## src/rtl/uart_tx_eight_ten.sv

```systemverilog
// uart_tx_eight_ten: UART transmitter that frames one byte per request.
//   sel=0 -> 10-bit frame: start, 8 data bits LSB first, stop.
//   sel=1 -> 11-bit frame: start, 8 data bits LSB first, even parity, stop.
// Each bit is held for 'baud' clock cycles (0 behaves as 1).
//
// Ports:
//   clk          system clock
//   rst          asynchronous active-low reset
//   sel          frame format select, latched at accept
//   baud         clock cycles per bit, latched at accept
//   tx_en        enable; dropping it aborts a frame in progress
//   tx_start     send request, only honoured while idle
//   tx_data      byte to send, latched at accept
//   tx_out       serial line (idle high), registered
//   tx_busy      high while a frame is on the line
//   tx_done      one-cycle pulse after a frame completes normally
//   bit_cnt_out  index of the bit currently driven, 0 when idle
//   frame_o      latched frame, bit 0 is the first bit on the line
module uart_tx_eight_ten #(
    parameter int unsigned DATA_W = 8,
    parameter int unsigned BAUD_W = 20
) (
    input  logic              clk,
    input  logic              rst,
    input  logic              sel,
    input  logic [BAUD_W-1:0] baud,
    input  logic              tx_en,
    input  logic              tx_start,
    input  logic [DATA_W-1:0] tx_data,
    output logic              tx_out,
    output logic              tx_busy,
    output logic              tx_done,
    output logic [3:0]        bit_cnt_out,
    output logic [10:0]       frame_o
);

    typedef enum logic [0:0] {StIdle, StSend} state_e;

    state_e            state_q, state_d;
    logic              tx_q, tx_d;
    logic              busy_q, busy_d;
    logic              done_q, done_d;
    logic [3:0]        bit_cnt_q, bit_cnt_d;
    logic [10:0]       frame_q, frame_d;
    logic              sel_q, sel_d;
    logic [BAUD_W-1:0] baud_q, baud_d;
    logic [BAUD_W-1:0] cnt_q, cnt_d;

    logic [3:0]        next_idx;
    logic [3:0]        last_idx;

    assign next_idx = bit_cnt_q + 4'd1;
    assign last_idx = sel_q ? 4'd10 : 4'd9;

    always_comb begin
        state_d   = state_q;
        tx_d      = tx_q;
        busy_d    = busy_q;
        done_d    = 1'b0;
        bit_cnt_d = bit_cnt_q;
        frame_d   = frame_q;
        sel_d     = sel_q;
        baud_d    = baud_q;
        cnt_d     = cnt_q;

        unique case (state_q)
            StIdle: begin
                tx_d      = 1'b1;
                busy_d    = 1'b0;
                bit_cnt_d = 4'd0;
                cnt_d     = '0;
                if (tx_en && tx_start) begin
                    // Bit 9 is parity in 8E1; in 8N1 it is the stop bit and bit 10 is an idle pad.
                    frame_d = {1'b1, (sel ? ^tx_data : 1'b1), tx_data, 1'b0};
                    sel_d   = sel;
                    baud_d  = (baud == '0) ? BAUD_W'(1) : baud;
                    state_d = StSend;
                    tx_d    = 1'b0;
                    busy_d  = 1'b1;
                end
            end
            StSend: begin
                if (!tx_en) begin
                    state_d   = StIdle;
                    tx_d      = 1'b1;
                    busy_d    = 1'b0;
                    bit_cnt_d = 4'd0;
                    cnt_d     = '0;
                end else if (cnt_q == baud_q - BAUD_W'(1)) begin
                    cnt_d = '0;
                    if (bit_cnt_q == last_idx) begin
                        state_d   = StIdle;
                        tx_d      = 1'b1;
                        busy_d    = 1'b0;
                        done_d    = 1'b1;
                        bit_cnt_d = 4'd0;
                    end else begin
                        bit_cnt_d = next_idx;
                        tx_d      = frame_q[next_idx];
                    end
                end else begin
                    cnt_d = cnt_q + BAUD_W'(1);
                end
            end
            default: begin
                state_d = StIdle;
            end
        endcase
    end

    always_ff @(posedge clk or negedge rst) begin
        if (!rst) begin
            state_q   <= StIdle;
            tx_q      <= 1'b1;
            busy_q    <= 1'b0;
            done_q    <= 1'b0;
            bit_cnt_q <= 4'd0;
            frame_q   <= 11'd0;
            sel_q     <= 1'b0;
            baud_q    <= BAUD_W'(1);
            cnt_q     <= '0;
        end else begin
            state_q   <= state_d;
            tx_q      <= tx_d;
            busy_q    <= busy_d;
            done_q    <= done_d;
            bit_cnt_q <= bit_cnt_d;
            frame_q   <= frame_d;
            sel_q     <= sel_d;
            baud_q    <= baud_d;
            cnt_q     <= cnt_d;
        end
    end

    assign tx_out      = tx_q;
    assign tx_busy     = busy_q;
    assign tx_done     = done_q;
    assign bit_cnt_out = bit_cnt_q;
    assign frame_o     = frame_q;

endmodule

```

## config.mk

```make
export PLATFORM = ihp-sg13g2
export DESIGN_NAME = uart_tx_eight_ten
export DESIGN_NICKNAME = d
export VERILOG_FILES = /design/src/rtl/uart_tx_eight_ten.sv
export SDC_FILE = /design/constraint.sdc
export NUM_CORES = 1
export LEC_CHECK = 0
export BUFFER_PORTS_ARGS = -buffer_cell sg13g2_buf_2
export CAP_MARGIN = 15
export CORE_UTILIZATION = 50
export CTS_CLUSTER_DIAMETER = 40
export CTS_CLUSTER_SIZE = 8
export DETAILED_ROUTE_END_ITERATION = 16
export GPL_ROUTABILITY_DRIVEN = 0
export GPL_TIMING_DRIVEN = 0
export PLACE_DENSITY = 0.72
export SLEW_MARGIN = 20
export SYNTH_ARGS = -nofsm -noshare
export SYNTH_HDL_FRONTEND = slang
export SYNTH_SLANG_ARGS = --single-unit
```

## constraint.sdc

```tcl
create_clock -name clk -period 2.3 [get_ports clk]
set_input_delay 0 -clock clk [delete_from_list [all_inputs] [get_ports clk]]
set_output_delay 0 -clock clk [all_outputs]
set_load 0.1 [all_outputs]
```

==> out/qor_table.md, run 1 <==
| Item | Value |
|:---|:---|
| Vias post-DR | 2786 |
| Pre-antenna DRT Iters | 4 |
| Top-count cell post-synth | dfrbpq_1 |
| Final Hold Fails | 0 |
| Wirelength, routed | 11.9 mm |
| Global router's overall resource usage | 8.22% |
| Wire length of the first global-routing pass | 19.4 mm |
| Proportion of total power due to net switching | 26.2% |
| Vias in the first global route | 3010 |
| Switching power | 0.889 mW |
| Peak fanout along the critical path | 8 |
| Root Driver | buf_4 |
| Final max-slew violation count | 0 |
| Number of setup violations in the final report | 0 |
| Setup TNS Final | 0 ns |
| Overall die height | 145 µm |
| Mapped Nets | 366 |
| Power Dens Cells | 450 nW/µm² |
| CP startpoint kind | flip-flop |
| Cell area after placement | 6660 µm² |
| Final worst clock skew | 0.00453 ns |
| Fraction of layout instances using a drive strength above 1 | 16.2% |
| Violated checks | fanout limit |
| Post-Route Utilization | 64.9% |
| Count of nets left with antenna violations after detail routing | 0 |
| Die width | 145 µm |
| Std cell rows | 28 |
| Cells resized by post-CTS repair | 0 |
| Most used standard cells in the synthesized netlist | dfrbpq_1 (59), mux2_1 (36), nor2_1 (28), xnor2_1 (23), xor2_1 (20) |
| Starting density of the core | 52.2% |
| Max-fanout violation count | 1 |
| CTS Sinks | 59 |
| Crit path DAT | 2.29 ns |
| Period utilization | 90.4% |
| Count of state elements after synthesis | 59 |
| Synth area leaders | dfrbpq_1 (48%), mux2_1 (11%), xnor2_1 (5.5%) |
| Ys Warns | 1 |
| Placed instance count | 401 |
| Diodes inserted | 0 |
| Area of the die | 21100 µm² |
| Pin count of the biggest net entering global routing | 17 |
| Tapcells | 0 |
| Clock Pin Slew Worst Setup and Hold Paths | 0.03 ns |
| Core Region | 11600 µm² |
| Initial antenna violation count | 0 |
| Static power due to leakage | 310 nW |
| Overflow after GRT | 0 |
| Bufs on Longest Clock Path | 2 |
| Hold Crit Class | in2async |
| Via density | 6.16 |
| Int Power | 2.51 mW |
| Count of maximum capacitance violations | 0 |
| Gate count after technology mapping | 333 |
| Worst supply voltage drop on vdd | 6.17 mV |
| Filler cells | 565 |
| Count of boundary I/O pins | 51 |
| Biggest area consumer among synthesized cells | dfrbpq_1 |
| Synthesized area | 6080 µm² |
| Run status | finished, violations left |
| TritonCTS clock tree | built |
| Kind of end point of the critical path | flip-flop |
| Part of the power in registers | 52.2% |
| Count of buffers from port buffering | 49 |
| Drt drc | 0 |
| Post-synthesis average cell area | 18.3 µm² |
| Post-DP HPWL | 8.97 mm |
| Unique masters post-synth | 34 |
| Per-cell routed wire length | 26.4 µm |
| Area share of the leading cell type in the synthesized netlist | 47.6% |
| Critical Path RT | 2.51 ns |
| Total clock buffers created by CTS | 17 |
| Post-Layout Cell Count | 452 |
| Area growth from synthesis to final layout | 24.3% |
| Predominant post-synthesis flop cell | dfrbpq_1 |
| RSZ-0062 raised after global routing | false |
| Logic gate share of total power | 23.4% |
| Crit Path Category | reg2reg |
| Actual slew at the worst max-slew pin | 0.351 ns |
| Final worst path period need | 2.08 ns |
| Summed area of non-filler cells in the final layout | 7550 µm² |
| Portion of the post-synthesis area used by sequential elements | 47.6% |
| Clock H-tree levels | 4 |
| Slew Limit Headroom | 86.0% |
| Part of the total power dissipated in the clock network | 24.4% |
| Max Freq | 481 MHz |
| Violation count after the first detailed-routing iteration | 232 |
| Clock insertion delay at the later pin of the skew report | 0.34 ns |
| Post-layout net count | 482 |
## worst max-delay path, cell delays in order, from the launching register on
cell and delay (ns):
dfrbpq_1 0.17, buf_2 0.07, buf_1 0.14, nor2_1 0.21
nand4_1 0.29, nor2_1 0.11, a21oi_1 0.11, or4_1 0.23
o21ai_1 0.13, buf_4 0.15, buf_8 0.08, buf_1 0.18
nor2_1 0.08
## through the flow
step	hold slack, ns	worst slack [ns]	power, mW
floorplan	0.0970	0.732	2.34
global placement	0.199	0.495	2.51
detailed placement	0.201	0.245	2.54
CTS	0.0155	0.234	3.41
global route	0.0263	0.0128	3.55
finish	0.0265	0.221	3.40
## registers in the layout (all words and copies together), names as in the netlist
| signal | count |
|---|---|
| cnt_q | 20 |
| frame_o | 10 |
| bit_cnt_out | 4 |
| sel_q | 1 |
| tx_done | 1 |
| tx_busy | 1 |
| baud_q | 20 |
| state_q | 1 |
| tx_out | 1 |
## layer usage
layer / up-vias / wire [µm] / GRT usage, %
Metal5: - / 0 / 0
Metal2: 1277 / 6720 / 22.2
Metal4: 0 / 316 / 0.218
Metal3: 47 / 4870 / 11.8
Metal1: 1462 / - / -
## cell type report
type | count | area [µm²] | share of cell area (%)
Inverter | 11 | 59.9 | 0.793
Clock buffer | 17 | 392 | 5.19
Tie cell | 1 | 7.26 | 0.0961
Timing Repair Buffer | 97 | 1060 | 14.0
Multi-Input combinational cell | 249 | 2980 | 39.5
Sequential cell | 59 | 2890 | 38.3
Clock inverter | 5 | 27.2 | 0.360
Buffer | 13 | 136 | 1.80
## worst paths after layout
path	depth (start not counted)	endpoint	slack [ns]	startpoint
worst min register to register	1	frame_o[10]	0.30	frame_o[10]
min in group clk	4	frame_o[1]	0.03	tx_start
worst min-delay path	2	tx_out	0.03	rst
worst max register to register	12	cnt_q[16]	0.22	baud_q[2]
worst max-delay path	12	cnt_q[16]	0.22	baud_q[2]
max in group asynchronous	4	frame_o[2]	1.70	rst
## power groups by stage
stage / clock, mW / combinational [mW] / sequential, mW
final: 0.829 / 0.795 / 1.77
after global routing: 0.892 / 0.857 / 1.80
after CTS: 0.842 / 0.793 / 1.77
after detailed placement: 0 / 0.758 / 1.79
after global placement: 0 / 0.731 / 1.78
after floorplan: 0 / 0.406 / 1.94
## kinds of logic (layout without fill, tap and decap cells)
logic type | after synthesis | in the layout | share of synthesized area [%]
other cells | 1 | 1 | 0.119
buf+inv | 24 | 143 | 3.22
flops | 59 | 59 | 47.6
mux | 38 | 38 | 12.0
compound gates | 24 | 24 | 3.88
xor+xnor | 43 | 43 | 10.3
simple gates | 144 | 144 | 23.0
## cells in the final DEF, fill, tap and decap left out, drive strengths merged
cell type / instances
inv: 16
or3: 2
a22oi: 1
or4: 5
o21ai: 14
or2: 3
a21o: 3
dlygate4sd3: 29
xnor2: 23
nor2: 28
nand2: 15
dfrbpq: 59
nor2b: 8
tielo: 1
nor4: 14
and4: 3
a221oi: 1
nor3: 11
nand2b: 10
nand3: 12
buf: 98
nand4: 15
mux4: 2
and3: 5
and2: 5
xor2: 20
nand3b: 8
a21oi: 5
mux2: 36
## timing repair
action / CTS / global route
setup buffers: 0 / 0
hold endpoints to repair: 30 / 0
hold buffers: 29 / 0
(Power assumes the default switching activity.)
==> run 2: changes to the inputs <==
--- a/config.mk
+++ b/config.mk
@@ -5,15 +5,15 @@
 export SDC_FILE = /design/constraint.sdc
 export NUM_CORES = 1
 export LEC_CHECK = 0
-export BUFFER_PORTS_ARGS = -buffer_cell sg13g2_buf_2
 export CAP_MARGIN = 15
 export CORE_UTILIZATION = 50
 export CTS_CLUSTER_DIAMETER = 40
 export CTS_CLUSTER_SIZE = 8
 export DETAILED_ROUTE_END_ITERATION = 16
+export DONT_BUFFER_PORTS = 1
 export GPL_ROUTABILITY_DRIVEN = 0
 export GPL_TIMING_DRIVEN = 0
-export PLACE_DENSITY = 0.72
+export PLACE_DENSITY_LB_ADDON = 0.15
 export SLEW_MARGIN = 20
 export SYNTH_ARGS = -nofsm -noshare
 export SYNTH_HDL_FRONTEND = slang
==> run 2 against run 1 <==
Cell count fell by 9.5%. Via count is 6.2% lower. Combinational power shrank 33%. Flip-flop and latch count stayed put. Worst setup slack better by 0.015 ns. Global-route usage down 0.56 points. Core utilization decreased by 3.1 points. Clock power is 1% higher. Critical path depth stayed put. The run still ends with fanout limit unresolved. Design area is 4.8% lower.
==> out/qor_table.md, run 2 (synthesized netlist as in run 1, its figures left out) <==
| Item | Value | Change |
|:---|:---|:---|
| Wirelength, routed | 11.6 mm | was 11.9 mm |
| Bufs on Longest Clock Path | 2 | unchanged |
| Pre-antenna DRT Iters | 4 | unchanged |
| Static power due to leakage | 329 nW | was 310 nW |
| Root Driver | buf_4 | unchanged |
| Die width | 145 µm | unchanged |
| Global router's overall resource usage | 7.67% | was 8.22% |
| Count of nets left with antenna violations after detail routing | 0 | unchanged |
| Kind of end point of the critical path | flip-flop | unchanged |
| Post-Route Utilization | 61.8% | was 64.9% |
| Max-fanout violation count | 1 | unchanged |
| Cell depth of the worst min-delay path | 5 |  |
| Number of setup violations in the final report | 0 | unchanged |
| Power Dens Cells | 466 nW/µm² | was 450 nW/µm² |
| Cells resized by post-CTS repair | 0 | unchanged |
| Initial antenna violation count | 0 | unchanged |
| Diodes inserted | 0 | unchanged |
| End point of the most critical hold path | frame_o[9] |  |
| Count of maximum capacitance violations | 0 | unchanged |
| Slew Limit Headroom | 78.0% | was 86.0% |
| Most frequent standard cell in the layout excluding fill and tap cells | dfrbpq_1 | unchanged |
| Total routed wire length on the Metal2 layer | 6.13 mm | was 6.72 mm |
| Critical Path RT | 2.51 ns | about the same |
| Drt drc | 0 | unchanged |
| Core Region | 11600 µm² | unchanged |
| Vias post-DR | 2612 | was 2786 |
| Starting density of the core | 52.2% | unchanged |
| Reg2reg end | cnt_q[12] | was cnt_q[16] |
| RSZ-0062 raised after global routing | false | unchanged |
| Area growth from synthesis to final layout | 18.3% | was 24.3% |
| Metal3 wirelength from detailed routing | 5.36 mm | was 4.87 mm |
| Final max-slew violation count | 0 | unchanged |
| Final worst clock skew | 0.00331 ns | was 0.00453 ns |
| Setup TNS Final | 0 ns | unchanged |
| Clock Pin Slew Worst Setup and Hold Paths | 0.03 ns | about the same |
| Peak fanout along the critical path | 8 | unchanged |
| Hold Crit Class | in2reg | was in2async |
| Via density | 6.39 | was 6.16 |
| Worst supply voltage drop on vdd | 5.61 mV | was 6.17 mV |
| Run status | finished, violations left | unchanged |
| Violated checks | fanout limit | unchanged |
| Overall die height | 145 µm | unchanged |
| Violation count after the first detailed-routing iteration | 115 | was 232 |
| Commonest non-fill, non-tap cells in the layout | dfrbpq_1 (59), mux2_1 (36), dlygate4sd3_1 (33) | was dfrbpq_1 (59), buf_2 (50), mux2_1 (36) |
| Register-to-Register Setup Slack | 0.24 ns | was 0.22 ns |
| Startpoint of the most critical register-to-register path | baud_q[2] | unchanged |
| Period utilization | 89.8% | was 90.4% |
| Count of boundary I/O pins | 51 | unchanged |
| Post-layout net count | 439 | was 482 |
| Area of the die | 21100 µm² | unchanged |
| Max Freq | 484 MHz | was 481 MHz |
| Startpoint of the most critical hold path | tx_data[1] |  |
| FF-to-FF path depth | 12 | unchanged |
| Pin count of the biggest net entering global routing | 60 | was 17 |
| Overflow after GRT | 0 | unchanged |
| Post-DP HPWL | 8.02 mm | was 8.97 mm |
| Final Hold Fails | 0 | unchanged |
| Fraction of layout instances using a drive strength above 1 | 5.87% | was 16.2% |
| Total clock buffers created by CTS | 17 | unchanged |
| Crit path DAT | 2.27 ns | was 2.29 ns |
| CP startpoint kind | flip-flop | unchanged |
| CTS Sinks | 59 | unchanged |
| Vias in the first global route | 2785 | was 3010 |
| Clock H-tree levels | 4 | unchanged |
| Std cell rows | 28 | unchanged |
| Final worst path period need | 2.06 ns | was 2.08 ns |
| WL Metal4 | 119 µm | was 316 µm |
| TritonCTS clock tree | built | unchanged |
| Tapcells | 0 | unchanged |
| Per-cell routed wire length | 28.4 µm | was 26.4 µm |
| Crit Path Category | reg2reg | unchanged |
| Clock insertion delay at the later pin of the skew report | 0.33 ns | was 0.34 ns |
| Count of buffers from port buffering | 0 | was 49 |
| Wire length of the first global-routing pass | 18.1 mm | was 19.4 mm |
| Actual slew at the worst max-slew pin | 0.551 ns | was 0.351 ns |
run 2: metal layers:
metal | track usage, % | share of wire (%) | up-vias
Metal5 | 0 | 0 | -
Metal4 | 0.0654 | 1.0 | 0
Metal3 | 12.4 | 46 | 27
Metal2 | 19.0 | 53 | 1212
Metal1 | - | - | 1373
run 2: worst max-delay path by stage:
stage | cells past startpoint | start | end
finish | 12 | baud_q[2] | cnt_q[12]
global route | 12 | baud_q[2] | cnt_q[15]
CTS | 12 | baud_q[2] | cnt_q[10]
detailed placement | 12 | baud_q[2] | cnt_q[12]
global placement | 7 | baud_q[3] | bit_cnt_out[2]
floorplan | 8 | baud_q[3] | tx_out
run 2: per-stage QoR:
step           cells  hold slack, ns  instance area, µm²  setup WS (ns)  power [mW]
2_1_floorplan    333          0.0970                6080          0.732        2.34
3_3_place_gp     333           0.122                6080          0.499        2.44
3_5_place_dp     342           0.123                6140          0.210        2.47
4_1_cts          397          0.0598                7100          0.197        3.36
5_1_grt          409          0.0665                7190         0.0189        3.48
6_report         409          0.0614                7190          0.236        3.35
run 2: where the power goes:
part	total, mW	switching (mW)	internal, mW
sequential	1.98	0.340	1.64
combinational	0.533	0.232	0.301
clock	0.838	0.308	0.529
total	3.35	0.880	2.47
run 2: final cells by class:
class | instances | area, µm²
fillers | 564 | 4450
multi-input cells | 249 | 2980
flip-flops and latches | 59 | 2890
repair buffers | 54 | 691
clock buffers | 17 | 392
plain buffers | 13 | 136
inverters | 11 | 59.9
clock inverters | 5 | 27.2
tie cells | 1 | 7.26
run 2: timing repair:
item,4_1_cts,5_1_grt
hold buffers,33,0
endpoints found under the hold margin,92,0
setup buffers,0,2
setup endpoints to repair,0,7
run 2: worst max-delay path, stage by stage (launching register included):
cell,delay (ns)
dfrbpq_1,0.17
buf_2,0.07
buf_1,0.15
nor2_1,0.21
nand4_1,0.17
mux2_1,0.17
nand3_1,0.08
or4_1,0.29
o21ai_1,0.12
buf_4,0.15
buf_8,0.09
buf_1,0.19
nor2_1,0.08
==> run 3: changes to the inputs <==
--- a/config.mk
+++ b/config.mk
@@ -6,7 +6,7 @@
 export NUM_CORES = 1
 export LEC_CHECK = 0
 export CAP_MARGIN = 15
-export CORE_UTILIZATION = 50
+export CORE_UTILIZATION = 60
 export CTS_CLUSTER_DIAMETER = 40
 export CTS_CLUSTER_SIZE = 8
 export DETAILED_ROUTE_END_ITERATION = 16
==> run 3 against run 2 <==
The run still ends with fanout limit unresolved. Hold slack gained 0.020 ns. Clock skew is essentially flat. Non-clock buffer count shrank 2. Global-route usage grew 1.4 points. Maximum frequency grew 0.80%. Sequential power is essentially flat. Flip-flop and latch count is the same. Via count grew 2.1%. Combinational power grew 2%. Largest power group unchanged. Count of clock-buffer cells in the layout is the same. Largest cell class unchanged. Worst setup slack gained 0.016 ns.
==> out/qor_table.md, run 3 (synthesized netlist as in run 1, its figures left out) <==
| Item | Value | Change |
|:---|:---|:---|
| Post-DP HPWL | 8.22 mm | was 8.02 mm |
| Crit path DAT | 2.26 ns | was 2.27 ns |
| RSZ-0062 raised after global routing | false | unchanged |
| Violation count after the first detailed-routing iteration | 259 | was 115 |
| Root Driver | buf_4 | unchanged |
| Storage element area | 2890 µm² | unchanged |
| Run status | finished, violations left | unchanged |
| Core Region | 9860 µm² | was 11600 µm² |
| Starting density of the core | 61.6% | was 52.2% |
| Most frequent standard cell in the layout excluding fill and tap cells | dfrbpq_1 | unchanged |
| End point of the most critical hold path | frame_o[9] | unchanged |
| Setup TNS Final | 0 ns | unchanged |
| CTS Sinks | 59 | unchanged |
| Final-layout worst hold slack | 0.0815 ns | was 0.0614 ns |
| Clock H-tree levels | 4 | unchanged |
| Area growth from synthesis to final layout | 18.0% | was 18.3% |
| Number of setup violations in the final report | 0 | unchanged |
| Switching power | 0.870 mW | was 0.880 mW |
| Part of the total power dissipated in the clock network | 24.7% | was 25.0% |
| Wire length of the first global-routing pass | 18.2 mm | was 18.1 mm |
| Part of the power in registers | 59.1% | about the same |
| Vias in the first global route | 2679 | was 2785 |
| Count of maximum capacitance violations | 0 | unchanged |
| Pin count of the biggest net entering global routing | 60 | unchanged |
| Final worst clock skew | 0.00343 ns | was 0.00331 ns |
| Violated checks | fanout limit | unchanged |
| TritonCTS clock tree | built | unchanged |
| Total clock buffers created by CTS | 17 | unchanged |
| Clock insertion delay at the later pin of the skew report | 0.33 ns | about the same |
| Diodes inserted | 0 | unchanged |
| Count of buffers from port buffering | 0 | unchanged |
| Max Freq | 488 MHz | was 484 MHz |
| Register-to-Register Setup Slack | 0.25 ns | was 0.24 ns |
| Kind of end point of the critical path | flip-flop | unchanged |
| Tapcells | 0 | unchanged |
| Worst supply voltage drop on vdd | 6.61 mV | was 5.61 mV |
| Commonest non-fill, non-tap cells in the layout | dfrbpq_1 (59), mux2_1 (36), dlygate4sd3_1 (33) | unchanged |
| Pwr Total | 3.34 mW | was 3.35 mW |
| Pre-antenna DRT Iters | 4 | unchanged |
| Startpoint of the most critical hold path | tx_data[1] | unchanged |
| Slew Limit Headroom | 77.6% | was 78.0% |
| Filler cells | 413 | was 564 |
| FF-to-FF path depth | 10 | was 12 |
| Combined area of the multi-input logic cells | 2980 µm² | unchanged |
| Max-fanout violation count | 1 | unchanged |
| Die width | 136 µm | was 145 µm |
| Reg2reg end | cnt_q[12] | unchanged |
| Area of the die | 18400 µm² | was 21100 µm² |
| Post-Route Utilization | 72.8% | was 61.8% |
| Per-cell routed wire length | 29.2 µm | was 28.4 µm |
| Initial antenna violation count | 0 | unchanged |
| Actual slew at the worst max-slew pin | 0.561 ns | was 0.551 ns |
| Drt drc | 0 | unchanged |
| Period utilization | 89.0% | was 89.8% |
| Wirelength, routed | 11.9 mm | was 11.6 mm |
| Critical Path RT | 2.51 ns | about the same |
| Final worst path period need | 2.05 ns | was 2.06 ns |
| Fraction of layout instances using a drive strength above 1 | 5.90% | was 5.87% |
| Cell depth of the worst min-delay path | 5 | unchanged |
| Power Dens Cells | 466 nW/µm² | about the same |
| Smallest setup slack after layout | 0.252 ns | was 0.236 ns |
| Global router's overall resource usage | 9.08% | was 7.67% |
| Count of nets left with antenna violations after detail routing | 0 | unchanged |
| Overall die height | 136 µm | was 145 µm |
| Static power due to leakage | 223 nW | was 329 nW |
| Int Power | 2.47 mW | about the same |
| CP startpoint kind | flip-flop | unchanged |
| Std cell rows | 26 | was 28 |
| Worst slack, placed | 0.262 ns | was 0.210 ns |
| Peak fanout along the critical path | 8 | unchanged |
| Hold Crit Class | in2reg | unchanged |
| Startpoint of the most critical register-to-register path | baud_q[3] | was baud_q[2] |
| Crit Path Category | reg2reg | unchanged |
| Bufs on Longest Clock Path | 2 | unchanged |
| Count of boundary I/O pins | 51 | unchanged |
| Final Hold Fails | 0 | unchanged |
| Logic gate share of total power | 16.3% | was 15.9% |
| Proportion of total power due to net switching | 26.0% | was 26.3% |
| Post-layout net count | 437 | was 439 |
| Via density | 6.56 | was 6.39 |
| Vias post-DR | 2668 | was 2612 |
| Clock Pin Slew Worst Setup and Hold Paths | 0.03 ns | about the same |
| Final max-slew violation count | 0 | unchanged |
| Overflow after GRT | 0 | unchanged |
==> run 3: cell count changes in the layout (fill, tap and decap cells not counted), sizes merged <==
cell	change
buf	-2
==> run 3: through the flow <==
stage                     instances  instance area (µm²)
after floorplan                 333                 6080
after global placement          333                 6080
after CTS                       397                 7100
final                           407                 7170
after global routing            407                 7170
after detailed placement        342                 6140
==> run 3: area by class of cell <==
| class | instances | share of cell area [%] |
|---|---|---|
| clock buffer | 17 | 5.46 |
| timing repair buffer | 52 | 9.43 |
| multi-input combinational | 249 | 41.6 |
| sequential | 59 | 40.3 |
| tie | 1 | 0.101 |
| buffer | 13 | 1.90 |
| inverter | 11 | 0.835 |
| clock inverter | 5 | 0.379 |
==> run 3: timing repair <==
action                                  CTS  global route
endpoints found under the setup margin    0             0
resized for setup                         0             0
setup buffers                             0             0
hold buffers                             33             0
endpoints found under the hold margin    92             0
==> run 3: per-layer routing <==
metal / vias to the layer above / track usage, % / routed length (µm)
Metal5: - / 0 / 0
Metal4: 0 / 0 / 257
Metal3: 56 / 13.5 / 5170
Metal2: 1242 / 24.0 / 6450
Metal1: 1370 / - / -
==> run 3: critical path: stages, from the launching register on <==
cell,delay [ns]
dfrbpq_1,0.23
nor4_2,0.32
nand3b_1,0.23
nor3_1,0.17
a221oi_1,0.09
or4_1,0.27
o21ai_1,0.12
buf_4,0.15
buf_8,0.08
buf_1,0.18
nor2_1,0.08
==> run 3: power groups by stage <==
stage	Sequential, mW	Clock [mW]	Combinational, mW
after CTS	1.98	0.839	0.531
final	1.97	0.825	0.543
after floorplan	1.94	0	0.406
after global placement	1.98	0	0.450
after global routing	2.00	0.890	0.589
after detailed placement	1.99	0	0.473
==> run 3: worst max path at each step <==
| stage | start | end | slack (ns) |
|---|---|---|---|
| floorplan | baud_q[3] | tx_out | 0.73 |
| global placement | baud_q[3] | tx_out | 0.49 |
| detailed placement | baud_q[2] | cnt_q[18] | 0.26 |
| CTS | baud_q[2] | cnt_q[12] | 0.26 |
| global route | baud_q[3] | cnt_q[10] | 0.09 |
| finish | baud_q[3] | cnt_q[12] | 0.25 |
